`config.mk`:
```
export PLATFORM = asap7
export DESIGN_NAME = fft_mag_approx_fp
export DESIGN_NICKNAME = d
export VERILOG_FILES = /design/src/rtl/fft_mag_approx_fp.sv
export SDC_FILE = /design/constraint.sdc
export NUM_CORES = 1
export LEC_CHECK = 0
export ABC_CLOCK_PERIOD_IN_PS = 570
export BUFFER_PORTS_ARGS = -buffer_cell BUFx2_ASAP7_75t_R
export CAP_MARGIN = 10
export CORE_MARGIN = 1.5
export CORE_UTILIZATION = 32
export CORNER = BC
export DETAILED_ROUTE_END_ITERATION = 8
export GPL_TIMING_DRIVEN = 0
export HOLD_SLACK_MARGIN = 12.0
export MAX_ROUTING_LAYER = M5
export PLACE_DENSITY_LB_ADDON = 0.05
export REMOVE_ABC_BUFFERS = 1
export SLEW_MARGIN = 20
export SYNTH_ARGS = -nofsm -noshare
export SYNTH_HDL_FRONTEND = slang
export SYNTH_SLANG_ARGS = --single-unit
export TNS_END_PERCENT = 10
```
`constraint.sdc`:
```
# times in ps, capacitances in fF
create_clock -name clk -period 570 [get_ports clk]
set_clock_uncertainty 5 [all_clocks]
set_input_delay 57 -clock clk [delete_from_list [all_inputs] [get_ports clk]]
set_output_delay 57 -clock clk [all_outputs]
set_load 3 [all_outputs]
```
`src/rtl/fft_mag_approx_fp.sv`:
```
// rtl/fft_mag_approx_fp.sv - approximate FP32 magnitude max + min*2^-BETA_SHIFT, 3-stage pipeline with frame tagging
module fft_mag_approx_fp #(
    parameter int BETA_SHIFT = 2,
    parameter int FRAME_LEN  = 256
) (
    input  logic        clk,
    input  logic        rst_n,
    input  logic        valid_in,
    input  logic [31:0] max_in,
    input  logic [31:0] min_in,
    output logic        valid_out,
    output logic [31:0] mag_out,
    output logic        last_out,
    output logic        ovf_sticky
);
    localparam logic [11:0] LAST_BIN = 12'(FRAME_LEN - 1);
    localparam logic [7:0]  BETA     = 8'(BETA_SHIFT);

    logic unused_sign;
    assign unused_sign = max_in[31] ^ min_in[31];

    logic [11:0] bin_cnt_q, bin_cnt_d;

    logic        s1_valid_q, s1_last_q, s1_nan_q, s1_inf_q;
    logic [30:0] s1_big_q, s1_small_q;
    logic        s1_nan_d, s1_inf_d;
    logic [30:0] s1_big_d, s1_small_d;

    logic        s2_valid_q, s2_last_q, s2_nan_q, s2_inf_q;
    logic [7:0]  s2_exp_q, s2_exp_d;
    logic [23:0] s2_mb_q, s2_ms_q, s2_mb_d, s2_ms_d;

    logic        valid_out_q, last_out_q, ovf_q;
    logic [31:0] mag_q, res_d;
    logic        sat_d;

    assign bin_cnt_d = (bin_cnt_q == LAST_BIN) ? 12'd0 : bin_cnt_q + 12'd1;

    // Stage 1: decode, scale the min operand, order the pair by magnitude.
    // Zero is carried as all-zero exponent/mantissa so it sorts below any normal.
    always_comb begin
        logic [30:0] a_val, b_val;
        logic        a_nan, b_nan, a_inf, b_inf;
        a_nan      = (&max_in[30:23]) && (|max_in[22:0]);
        b_nan      = (&min_in[30:23]) && (|min_in[22:0]);
        a_inf      = (&max_in[30:23]) && !(|max_in[22:0]);
        b_inf      = (&min_in[30:23]) && !(|min_in[22:0]);
        s1_nan_d   = a_nan || b_nan;
        s1_inf_d   = !s1_nan_d && (a_inf || b_inf);
        a_val      = (max_in[30:23] == 8'd0) ? 31'd0 : max_in[30:0];
        b_val      = (min_in[30:23] <= BETA) ? 31'd0
                                             : {min_in[30:23] - BETA, min_in[22:0]};
        s1_big_d   = a_val;
        s1_small_d = b_val;
        if (b_val > a_val) begin
            s1_big_d   = b_val;
            s1_small_d = a_val;
        end
    end

    // Stage 2: align the smaller mantissa to the larger exponent (truncating).
    always_comb begin
        logic [7:0]  d;
        logic [23:0] ms_full;
        d        = s1_big_q[30:23] - s1_small_q[30:23];
        s2_exp_d = s1_big_q[30:23];
        s2_mb_d  = (s1_big_q[30:23] == 8'd0) ? 24'd0 : {1'b1, s1_big_q[22:0]};
        ms_full  = (s1_small_q[30:23] == 8'd0) ? 24'd0 : {1'b1, s1_small_q[22:0]};
        s2_ms_d  = (d >= 8'd24) ? 24'd0 : (ms_full >> d);
    end

    // Stage 3: add, renormalize on carry, saturate or substitute specials.
    always_comb begin
        logic [24:0] sum;
        logic [8:0]  e9;
        logic [22:0] man;
        sum = {1'b0, s2_mb_q} + {1'b0, s2_ms_q};
        if (sum[24]) begin
            e9  = {1'b0, s2_exp_q} + 9'd1;
            man = sum[23:1];
        end else begin
            e9  = {1'b0, s2_exp_q};
            man = sum[22:0];
        end
        sat_d = !s2_nan_q && !s2_inf_q && (e9 >= 9'd255);
        if (s2_nan_q)                  res_d = 32'h7FC0_0000;
        else if (s2_inf_q || sat_d)    res_d = 32'h7F80_0000;
        else                           res_d = {1'b0, e9[7:0], man};
    end

    always_ff @(posedge clk or negedge rst_n) begin
        if (!rst_n) begin
            bin_cnt_q   <= 12'd0;
            s1_valid_q  <= 1'b0;
            s1_last_q   <= 1'b0;
            s1_nan_q    <= 1'b0;
            s1_inf_q    <= 1'b0;
            s1_big_q    <= 31'd0;
            s1_small_q  <= 31'd0;
            s2_valid_q  <= 1'b0;
            s2_last_q   <= 1'b0;
            s2_nan_q    <= 1'b0;
            s2_inf_q    <= 1'b0;
            s2_exp_q    <= 8'd0;
            s2_mb_q     <= 24'd0;
            s2_ms_q     <= 24'd0;
            valid_out_q <= 1'b0;
            last_out_q  <= 1'b0;
            mag_q       <= 32'd0;
            ovf_q       <= 1'b0;
        end else begin
            if (valid_in) bin_cnt_q <= bin_cnt_d;
            s1_valid_q  <= valid_in;
            s1_last_q   <= valid_in && (bin_cnt_q == LAST_BIN);
            s1_nan_q    <= s1_nan_d;
            s1_inf_q    <= s1_inf_d;
            s1_big_q    <= s1_big_d;
            s1_small_q  <= s1_small_d;
            s2_valid_q  <= s1_valid_q;
            s2_last_q   <= s1_last_q;
            s2_nan_q    <= s1_nan_q;
            s2_inf_q    <= s1_inf_q;
            s2_exp_q    <= s2_exp_d;
            s2_mb_q     <= s2_mb_d;
            s2_ms_q     <= s2_ms_d;
            valid_out_q <= s2_valid_q;
            last_out_q  <= s2_valid_q && s2_last_q;
            if (s2_valid_q) mag_q <= res_d;
            if (s2_valid_q && sat_d) ovf_q <= 1'b1;
        end
    end

    assign valid_out  = valid_out_q;
    assign mag_out    = mag_q;
    assign last_out   = last_out_q;
    assign ovf_sticky = ovf_q;
endmodule

```
[After elaboration in Yosys (flattened, before gate mapping)]
Index checks and enable logic that the tools add are counted.
Word-level totals
  register bits: 173
  input port bits: 67
  output and inout bits: 35
  logic and storage cells: 66
Operators by class
  add/subtract/negate cells: 5
  magnitude comparators: 4
  equality and inequality tests: 1
  shift operators: 1
  muxes and demuxes: 12
  reductions and logical operators: 25
Operators by type and width (number)
  2-to-1 mux 31 bit: 6
  2-to-1 mux 24 bit: 3
  OR reduction 23 bit: 2
  > comparator 31 bit: 1
  adder 24 x 24 -> 25 bit: 1
  logical NOT 8 bit: 3
  >> shifter 24 x 8 -> 24 bit: 1
  2-to-1 mux 23 bit: 1
  AND reduction 8 bit: 2
  adder 12 x 1 -> 12 bit (second input constant): 1
  equality test 12 x 8 -> 1 bit (second input constant): 1
  2-to-1 mux 12 bit: 1
  logical AND 1 bit: 10
  adder 8 x 1 -> 9 bit (second input constant): 1
  >= comparator 9 x 8 -> 1 bit (second input constant): 1
  2-to-1 mux 9 bit: 1
  >= comparator 8 x 5 -> 1 bit (second input constant): 1
  less-or-equal comparator 8 x 2 -> 1 bit (second input constant): 1
  subtractor 8 x 2 -> 8 bit (second input constant): 1
  subtractor 8 bit: 1
  logical NOT 1 bit: 5
  logical OR 1 bit: 3

[Depth between registers and ports, before layout]
Gate-level depths: netlist of run 1.
  word-level depth: 7
  depth in mapped cells: 16
  mapped depth without buffers: 15

[Worst setup path before layout of run 1]
OpenSTA, ideal clock, no wires.
  path kind: input to register
  start point: input port max_in[27]
  end point: register s1_small_q[26]
  setup time: 14.6 ps
  data arrival time: 356.6 ps
  required time: 550.4 ps
  setup slack: 193.7 ps
  cell stages on the path: 15
  path buffers: 5
  cell sequence: BUFx4f OR4x1 BUFx3 OR2x2 BUFx6f AND2x4 AO222x2 OR3x1 OR5x1 OR4x1 OA21x2 BUFx6f NAND2x2 BUFx6f AO21x2
Between the ends
  word-level cells in the longest chain between the ends: 4
RTL lines
  from (decl): RTL line 9  | input logic [31:0] max_in,
  logical NOT 8 bit: RTL line 50  | a_val = (max_in[30:23] == 8'd0) ? 31'd0 : max_in[30:0];
  2-to-1 mux 31 bit (*): RTL line 50
  > comparator 31 bit: RTL line 55  | if (b_val > a_val) begin
  2-to-1 mux 31 bit (*): RTL line 55
  net s1_small_d[26]: RTL line 27  | logic [30:0] s1_big_d, s1_small_d;
  to (signal assigned): RTL line 118  | s1_small_q <= s1_small_d;
  to (decl): RTL line 25  | logic [30:0] s1_big_q, s1_small_q;
The timed path passes the listed nets; every way through them passes the cells marked *.
A chain may end at the register's enable or synchronous reset.

[Final worst setup path of run 1]
  start point: input port min_in[29]
  end point: register s1_big_q[5]
Between the ends
  word-level cells in the longest chain between the ends: 4
  elaborated cells between the ends (all ways): 5
  classes of those cells: add/sub (1); order compare (2); mux (2)
RTL lines
  from (decl): RTL line 10  | input logic [31:0] min_in,
  subtractor 8 x 2 -> 8 bit or less-or-equal comparator 8 x 2 -> 1 bit (tied branches): RTL line 52, 51
  2-to-1 mux 31 bit (*): RTL line 51  | b_val = (min_in[30:23] <= BETA) ? 31'd0
  > comparator 31 bit: RTL line 55
  2-to-1 mux 31 bit (*): RTL line 55
  net s1_big_d[5]: RTL line 27
  to (signal assigned): RTL line 117  | s1_big_q <= s1_big_d;
  to (decl): RTL line 25
Marks and branches as above.

==> metrics.txt, run 1 <==
nets 1,545; post-place instance area 186 um^2; total grt overflow 0; Yosys cell types 43; TritonCTS Buffers 17; CTS tree done; Synth top cells by count 172 x DFFASRHQNx1, 101 x AND2x2, 99 x AND3x1, 89 x INVx1, 75 x NAND2x1; WP data required 607 ps; CTS Root Cell BUFx8; Slew HR 32.7%; Worst-Skew Late Latency 64 ps; post-layout util 36.6%; Area Growth Syn to Fin 13.1%; setup violators final 0; first-pass GRT wire length 5830 um; WP data arrival 578 ps; drt drc 0; Die Span Y 26.1 um; delay-heaviest family, CP simple AND/OR/NAND/NOR gates; first drt pass iteration count 4; fmax 1850 MHz; cell count after synthesis 1,243; post-synth top area share 38.0%; Iter 0 DRT Violations 229; Least-Margin Pin Slew 215 ps; Via density 7.04; Yosys top cell by area DFFASRHQNx1; Critical Path Most Common Cell OR4x1; VDD IR max 3.19 mV; Routed WL 3740 um; Tot GR Track Use 8.66%; slowest cell on the critical path NAND2x2; RSZ-0062 raised after global routing no; largest net degree at the start of global routing 69; most common cell in the netlist DFFASRHQNx1; fin area 194 um^2; Max Cap Viol 0; Final HPWL DP 2960 um; power per cell area 10,400 nW/um^2; Die Wd 26.1 um; Ys Warns 1; Reg clk slew, reported paths 11 ps; dominant cells by area after synthesis DFFASRHQNx1 38%, AND2x2 5.2%, AND3x1 5.1%, NAND2x1 3.8%, AO21x1 3.8%; leakage power 105 nW; clock buffer depth 2; Core ar. 530 um^2; Main synth FF type DFFASRHQNx1; # diodes 0; Final period util 94.9%; ys async rst share 100%; synthesized area 171 um^2; Crit path buffers/inverters 1; # Post-CTS Setup Buffers 0; sequential share of the synthesized area 38.0%; Avg WL per Cell 2.25 um; crit start category input pin; status finished, final reports clean; # port buffers 98; crit path capture type flip-flop; H-Tree Depth 4; Final min period 541 ps; total design power 0.00202 W; CP Max Fanout 62; CP cell instances BUFx2 > OR4x1 > OR2x2 > AND2x2 > AO32x1 > OR4x1 > OR5x1 > OR4x1 > OA21x2 > NAND2x2 > AO21x2; Top Ports 102; share of cells above drive strength 1 36.5%; Cell Rows 85; worst hold-check path type in -> reg; fillers 2,711; Starting Density 32.3%; synthesis-stage register bit count 172; RD Place Congestion 0.609; Crit Path Category in -> reg; hold violation total from the final report 0; CP peak stage delay 76 ps; Syn Area/Cell 0.138 um^2; Die ar. 684 um^2; Routed Antenna Nets 0; number of global-route vias before repair 10,888; Clock Sink Count 172; Max Slew Vio Count 0; via count 11,676
-- cell families after synthesis --
logic type,share of synthesized area [%]
compound gates,23.6
buf+inv,5.81
flops,38.0
fa+ha+maj,2.12
other cells,0.0510
xor+xnor,6.83
simple gates,23.6
-- per-layer routing --
metal / share of wire [%] / wire, um / GRT usage, %
M2: 46 / 1700 / 16.3
M3: 48 / 1800 / 13.2
M4: 4.2 / 157 / 1.58
M5: 1.9 / 71 / 1.36
M6: 0 / 0 / -
M7: 0 / 0 / -
-- power breakdown --
group / total, W / switching [W] / internal (W)
Sequential: 0.000581 / 0.0000795 / 0.000502
Combinational: 0.000923 / 0.000466 / 0.000457
Clock: 0.000519 / 0.000195 / 0.000324
-- metrics by stage --
stage / cells / hold slack [ps] / setup WS [ps] / TNS, ps
after global placement: 1610 / 26.8 / -188 / -8629
after global routing: 1658 / 12.3 / 13.1 / 0
after detailed placement: 1616 / 26.7 / -60.6 / -3211
final: 1658 / 16.4 / 29.2 / 0
after floorplan: 1342 / 25.8 / -78.4 / -892
after CTS: 1657 / 12.3 / 0.930 / 0
-- sequential cells by signal, indices dropped and copies added, names as in the netlist --
register	flops
s2_last_q	1
s1_small_q	31
valid_out	1
ovf_sticky	1
s1_valid_q	1
s1_last_q	1
s2_nan_q	1
s2_valid_q	1
s1_nan_q	1
s2_inf_q	1
s1_big_q	31
s2_ms_q	24
s2_exp_q	8
s2_mb_q	24
mag_out	31
s1_inf_q	1
bin_cnt_q	12
last_out	1
-- final cells by class --
class / count / area, um^2 / area share [%]
Clock inverter: 7 / 0.642 / 0.331
Multi-Input combinational cell: 909 / 96.4 / 49.7
Tap cell: 170 / 4.96 / 2.56
Timing Repair Buffer: 113 / 8.84 / 4.56
Inverter: 89 / 3.89 / 2.01
Tie cell: 173 / 7.57 / 3.90
Sequential cell: 172 / 65.2 / 33.6
Clock buffer: 25 / 6.42 / 3.31
-- worst paths after layout --
kind | startpoint | to | slack [ps] | cells past startpoint
setup / recovery | min_in[29] | s1_big_q[5]$_DFF_PN0_ | 29 | 11
hold / removal | max_in[24] | s1_big_q[24]$_DFF_PN0_ | 16 | 2
setup reg to reg | s2_mb_q[0]$_DFF_PN0_ | mag_out[0]$_DFFE_PN0P_ | 98 | 12
hold reg to reg | s1_valid_q$_DFF_PN0_ | s2_valid_q$_DFF_PN0_ | 23 | 1
max in group asynchronous | rst_n | s1_small_q[19]$_DFF_PN0_ | 414 | 5
min in group asynchronous | rst_n | mag_out[12]$_DFFE_PN0P_ | 23 | 3
-- cells in the final DEF (no fill, tap or decap), types with 41 or more instances in the layout --
| cell type | synthesis | routed |
|---|---|---|
| BUFx2 | 50 | 110 |
| AO21x1 | 74 | 74 |
| INVx1 | 89 | 89 |
| NOR2x1 | 47 | 47 |
| NAND2x1 | 75 | 75 |
| OA21x2 | 58 | 58 |
| AO21x2 | 60 | 60 |
| AND3x1 | 99 | 99 |
| OR2x2 | 41 | 41 |
| TIEHIx1 | 1 | 172 |
| AND2x2 | 101 | 101 |
| DFFASRHQNx1 | 172 | 172 |
-- timing repair --
action | 4_1_cts | 5_1_grt
hold buffers | 9 | 0
resized for setup | 0 | 1
hold endpoints to repair | 50 | 0
setup endpoints to repair | 0 | 60
No activity file was read; power rests on OpenSTA's default activity.
==> inputs of run 2 (changes only) <==
- ABC_AREA: not set -> 1
==> run 2 against run 1 <==
Area after synthesis is 17% higher. Largest power group unchanged. Via count increased by 8.1%. Count of clock-buffer cells in the layout decreased by 2. Critical endpoint is now s2_ms_q[1]$_DFF_PN0_.
==> metrics.txt, run 2 <==
WP data required 618 ps (+11 ps); # port buffers 98 (unchanged); Least-Margin Pin Slew 198 ps (-17.3 ps); drt drc 0 (unchanged); via count 12,620 (+8.1%); most common cell in the netlist NAND2x1; Avg WL per Cell 1.94 um (-14%); Final WS setup 73.0 ps (+43.9 ps); Routed Antenna Nets 0 (unchanged); Finished Layout Cells 2,052 (+24%); first drt pass iteration count 3 (-1); most frequent cells in the layout 319 x NAND2x1, 207 x INVx1, 186 x NOR2x1, 172 x DFFASRHQNx1, 172 x TIEHIx1; Starting Density 32.3% (about the same); leakage power 125 nW (+19%); Main synth FF type DFFASRHQNx1; Die Wd 28.1 um (+7.3%); cell count after synthesis 1,589 (+28%); clock buffer depth 2 (unchanged); first-pass GRT wire length 6360 um (+9.1%); Die Span Y 28.1 um (+7.3%); crit start category flip-flop; power per cell area 10,200 nW/um^2 (-1.8%); nets 1,925 (+25%); hold violation total from the final report 0 (unchanged); CTS Root Cell BUFx8; slowest cell on the critical path FAx1; hold_buf cts 14 (+5); number of global-route vias before repair 12,037 (+11%); synthesis-stage register bit count 172 (unchanged); M3 wire len 1940 um (+7.6%); M4 routed WL 96 um (-39%); Yosys top cell by area DFFASRHQNx1; status finished, final reports clean; Yosys cell types 40 (-7.0%); ys async rst share 100% (unchanged); Slew HR 38.1% (+5.4 points); fmax 2010 MHz (+8.8%); Fin Hold WS 18.8 ps (+2.42 ps); Iter 0 DRT Violations 150 (-34%); Via density 6.15 (-13%); Place WS 76.9 ps (+137 ps); fillers 3,267 (+21%); CTS tree done; Final min period 497 ps (-43.9 ps); CP peak stage delay 71 ps (-4 ps); Top Ports 102 (unchanged); M2 wire length 1860 um (+9.2%); CP cell instances INVx1 > FAx1 > BUFx3 > BUFx3 > BUFx3 > BUFx3 > BUFx3 > BUFx3 > INVx1 > NOR2x1 > NAND3x1 > OAI21x1 > NAND2x1 > AOI21x1 > OAI21x1 > NOR2x1; TritonCTS Buffers 17 (unchanged); Max Cap Viol 0 (unchanged); largest net degree at the start of global routing 66 (-4.3%); post-synth top area share 32.5% (-5.6 points); RSZ-0062 raised after global routing no; worst hold-check path type in -> reg; Final period util 87.2% (-7.7 points); CP Max Fanout 22 (-65%); Max Slew Vio Count 0 (unchanged); synthesized area 201 um^2 (+17%); sequential share of the synthesized area 32.5% (-5.6 points); commonest non-fill, non-tap cell in the layout NAND2x1; Reg clk slew, reported paths 12 ps (about the same); share of cells above drive strength 1 22.1% (-14 points); setup violators final 0 (unchanged); Routed WL 3980 um (+6.5%); Die ar. 787 um^2 (+15%); Cell Rows 92 (+8.2%); post-layout util 36.6% (+0.063 points); Final HPWL DP 3360 um (+13%); H-Tree Depth 4 (unchanged); crit path capture type flip-flop; total grt overflow 0 (unchanged); WP data arrival 545 ps (-33 ps); RD Place Congestion 0.589 (-3.3%); Worst-Skew Late Latency 62 ps (-2 ps); # Post-CTS Setup Buffers 0 (unchanged); Resize count post-CTS 0 (unchanged); Core ar. 621 um^2 (+17%); Inst Count DP 2,006 (+24%); Area Growth Syn to Fin 13.2%; VDD IR max 3.78 mV (+19%); Syn Area/Cell 0.126 um^2 (-8.4%); Critical Path Most Common Cell BUFx3; dominant cells by area after synthesis DFFASRHQNx1 32%, NAND2x1 14%, NOR2x1 8.1%, AOI21x1 5.9%, OAI21x1 5.4%; # diodes 0 (unchanged); Ys Warns 1 (unchanged); Crit Path Category reg -> reg; Clock Sink Count 172 (unchanged); Tot GR Track Use 8.12% (-0.54 points); Synth top cells by count 319 x NAND2x1, 208 x INVx1, 186 x NOR2x1, 172 x DFFASRHQNx1, 102 x AOI21x1
==> run 2: area by class of cell <==
cell class | instances | area (um^2) | share of cell area [%]
repair buffers | 133 | 11.7 | 5.15
inverters | 220 | 9.86 | 4.33
well taps | 184 | 5.37 | 2.36
multi-input cells | 1138 | 120 | 52.8
flip-flops and latches | 172 | 65.2 | 28.7
clock inverters | 9 | 1.05 | 0.462
clock buffers | 23 | 6.49 | 2.85
tie cells | 173 | 7.57 | 3.33
==> run 2: critical path, delay by kind of cell (launching register included) <==
family	cells	cell delay (ps)
flops	1	54
fa+ha+maj	1	71
buf+inv	8	221
compound gates	3	48
simple gates	4	76
==> run 2: per-layer routing <==
metal  part of all wire (%)  vias to the layer above  GRT usage [%]
M7                        0                        -              -
M5                      2.0                        0           1.50
M2                       47                     6989           15.5
M1                        -                     5369              -
M4                      2.4                       49          0.999
M3                       49                      213           12.3
M6                        0                        0              -
==> run 2: through the flow <==
step           cell area [um^2]  setup TNS [ps]  total power (W)
2_1_floorplan               203           -4441          0.00164
3_3_place_gp                215           -7864          0.00183
3_5_place_dp                219               0          0.00181
4_1_cts                     227               0          0.00236
5_1_grt                     227               0          0.00243
6_report                    227               0          0.00233
==> run 2: path summary, 6_finish.rpt <==
kind	from	endpoint	cells after the start	slack, ps
worst max-delay path	s1_big_q[24]$_DFF_PN0_	s2_ms_q[1]$_DFF_PN0_	16	73
worst min-delay path	valid_in	s1_valid_q$_DFF_PN0_	3	19
worst max register to register	s1_big_q[24]$_DFF_PN0_	s2_ms_q[1]$_DFF_PN0_	16	73
worst min register to register	s1_inf_q$_DFF_PN0_	s2_inf_q$_DFF_PN0_	1	25
max in group asynchronous	rst_n	s1_small_q[28]$_DFF_PN0_	5	406
min in group asynchronous	rst_n	valid_out$_DFF_PN0_	3	19
==> run 2: power by group <==
part / switching (W) / internal, W
combinational: 0.000711 / 0.000502
sequential: 0.0000775 / 0.000498
clock: 0.000206 / 0.000335
total: 0.000994 / 0.00134
==> run 2: cell families (layout without fill, tap and decap cells) <==
kind of cell,count (synthesis),after routing,synth area share (%)
and+or+nand+nor,704,704,33.6
adders and majority gates,6,6,0.501
other,2,173,0.0436
AOI/OAI and AO/OA,343,343,18.9
xor gates and xnor gates,85,85,6.79
DFF,172,172,32.5
buffers and inverters,277,385,7.67
==> inputs of run 3 (changes only) <==
- CTS_BUF_LIST: not set -> BUFx8_ASAP7_75t_R BUFx16f_ASAP7_75t_R
==> run 3 against run 2 <==
Clock power down 8.3%. Largest power group unchanged. Critical endpoint unchanged. Final cell count unchanged. Critical path type unchanged. Sequential share of layout area up 0.092 points.
==> metrics.txt, run 3 (same netlist as run 2, synthesis figures left out) <==
status finished, final reports clean; register area 65.2 um^2 (unchanged); Worst R2R Path Depth 16 (unchanged); fillers 3,271 (+0.12%); nets 1,925 (unchanged); Routed Antenna Nets 0 (unchanged); Critical Path Most Common Cell BUFx3; drt drc 0 (unchanged); Tot GR Track Use 8.12% (about the same); # port buffers 98 (unchanged); H-Tree Depth 4 (unchanged); WP data arrival 546 ps (about the same); Place WS 76.9 ps (unchanged); RSZ-0062 raised after global routing no; power per cell area 10,100 nW/um^2 (-1.7%); RD Place Congestion 0.589 (unchanged); most frequent cells in the layout 319 x NAND2x1, 208 x INVx1, 186 x NOR2x1, 172 x DFFASRHQNx1, 172 x TIEHIx1; Final HPWL DP 3360 um (unchanged); worst hold endpoint s1_valid_q$_DFF_PN0_; CP peak stage delay 72 ps (about the same); CP Depth 16 (unchanged); CTS tree done; M2 wire length 1850 um (-0.59%); # diodes 0 (unchanged); Crit path buffers/inverters 8 (unchanged); fmax 2010 MHz (-0.11%); Max Cap Viol 0 (unchanged); total grt overflow 0 (unchanged); Via density 6.15 (about the same); Avg WL per Cell 1.94 um (-0.20%); Area Growth Syn to Fin 12.8%; worst hold-check path type in -> reg; Top Ports 102 (unchanged); share of cells above drive strength 1 22.0% (-0.054 points); Reg clk slew, reported paths 13 ps (about the same); Final WS setup 72.5 ps (-0.529 ps); Crit Path Category reg -> reg; hold violation total from the final report 0 (unchanged); Iter 0 DRT Violations 150 (unchanged); Routed WL 3970 um (-0.20%); r2r startpoint s1_big_q[24]$_DFF_PN0_; delay-heaviest family, CP buffers and inverters; RR Endpoint s2_ms_q[1]$_DFF_PN0_; largest net degree at the start of global routing 66 (unchanged); post-layout util 36.5% (-0.12 points); leakage power 124 nW (-0.65%); commonest non-fill, non-tap cell in the layout NAND2x1; Cell Rows 92 (unchanged); M3 wire len 1940 um (-0.21%); Die ar. 787 um^2 (unchanged); Least-Margin Pin Slew 198 ps (-0.295 ps); Multi-input gate area 120 um^2 (unchanged); M4 routed WL 103 um (+7.3%); Slew HR 38.2% (+0.092 points); Final min period 497 ps (+0.529 ps); clock buffer depth 2 (unchanged); # Post-CTS Setup Buffers 0 (unchanged); crit path capture type flip-flop; Final period util 87.3% (+0.093 points); slowest cell on the critical path FAx1; CP cell instances INVx1 > FAx1 > BUFx3 > BUFx3 > BUFx3 > BUFx3 > BUFx3 > BUFx3 > INVx1 > NOR2x1 > NAND3x1 > OAI21x1 > NAND2x1 > AOI21x1 > OAI21x1 > NOR2x1; worst reg2reg setup slack 73 ps (about the same); WHS Path Cells 3 (unchanged); setup violators final 0 (unchanged); max layer used M5; total design power 0.00228 W (-2.0%); crit start category flip-flop; first drt pass iteration count 4 (+1); CP Max Fanout 22 (unchanged); Die Wd 28.1 um (unchanged); Resize count post-CTS 0 (unchanged); WP data required 619 ps (about the same); TritonCTS Buffers 17 (unchanged); Max Slew Vio Count 0 (unchanged); beginning of the worst hold path valid_in; Clock Sink Count 172 (unchanged); via count 12,614 (-0.048%); VDD IR max 3.78 mV (-0.12%); CTS Root Cell BUFx8; number of global-route vias before repair 12,039 (+0.017%); first-pass GRT wire length 6360 um (unchanged); Worst-Skew Late Latency 63 ps (about the same); Core ar. 621 um^2 (unchanged); Starting Density 32.3% (unchanged); Die Span Y 28.1 um (unchanged)
==> run 3: changes by cell type in the layout (fill, tap and decap cells not counted) <==
| cell | before | now |
|---|---|---|
| BUFx2 | 112 | 111 |
| INVx2 | 11 | 15 |
| INVx1 | 207 | 208 |
| BUFx12 | 9 | 5 |
==> run 3: where the power goes <==
| group | leakage, nW | internal [W] | switching (W) |
|---|---|---|---|
| combinational | 98.1 | 0.000502 | 0.000710 |
| clock | 6.32 | 0.000289 | 0.000206 |
| sequential | 19.7 | 0.000498 | 0.0000774 |
==> run 3: worst register-to-register path, stage delays in order, from the launching register on <==
cell	delay (ps)
DFFASRHQNx1	54
INVx1	29
FAx1	72
BUFx3	31
BUFx3	19
BUFx3	18
BUFx3	19
BUFx3	20
BUFx3	20
INVx1	69
NOR2x1	36
NAND3x1	23
OAI21x1	18
NAND2x1	16
AOI21x1	14
OAI21x1	15
NOR2x1	10
==> run 3: how the worst max path moves through the flow <==
stage / to / slack (ps) / startpoint
final: s2_ms_q[1]$_DFF_PN0_ / 73 / s1_big_q[24]$_DFF_PN0_
after global routing: s2_ms_q[1]$_DFF_PN0_ / 52 / s1_big_q[24]$_DFF_PN0_
after CTS: s2_ms_q[1]$_DFF_PN0_ / 71 / s1_big_q[24]$_DFF_PN0_
after detailed placement: s2_ms_q[1]$_DFF_PN0_ / 77 / s1_big_q[24]$_DFF_PN0_
after global placement: s2_ms_q[1]$_DFF_PN0_ / -372 / s1_small_q[23]$_DFF_PN0_
after floorplan: s2_ms_q[0]$_DFF_PN0_ / -238 / s1_small_q[23]$_DFF_PN0_
==> run 3: repair_timing <==
action,4_1_cts,5_1_grt
setup endpoints to repair,0,0
hold buffers,14,0
hold endpoints to repair,63,0
==> run 3: routing by layer <==
layer  up-vias  global-route usage [%]
M7           -                       -
M6           0                       -
M5           0                    1.52
M4          53                   0.984
M3         246                    12.3
M2        6946                    15.5
M1        5369                       -
==> run 3: through the flow <==
step	hold WS, ps	instance area, um^2	TNS [ps]	cells
after global placement	26.2	215	-7864	1985
after floorplan	25.8	203	-4441	1703
after detailed placement	26.3	219	0	2006
after CTS	14.4	227	0	2052
final	18.5	227	0	2052
after global routing	16.0	227	0	2052
==> run 3: cell type report <==
class / instances / area share [%]
Sequential cell: 172 / 28.8
Tap cell: 184 / 2.37
Tie cell: 173 / 3.34
Multi-Input combinational cell: 1138 / 53.0
Inverter: 220 / 4.35
Timing Repair Buffer: 133 / 5.16
Clock buffer: 18 / 2.42
Clock inverter: 14 / 0.585
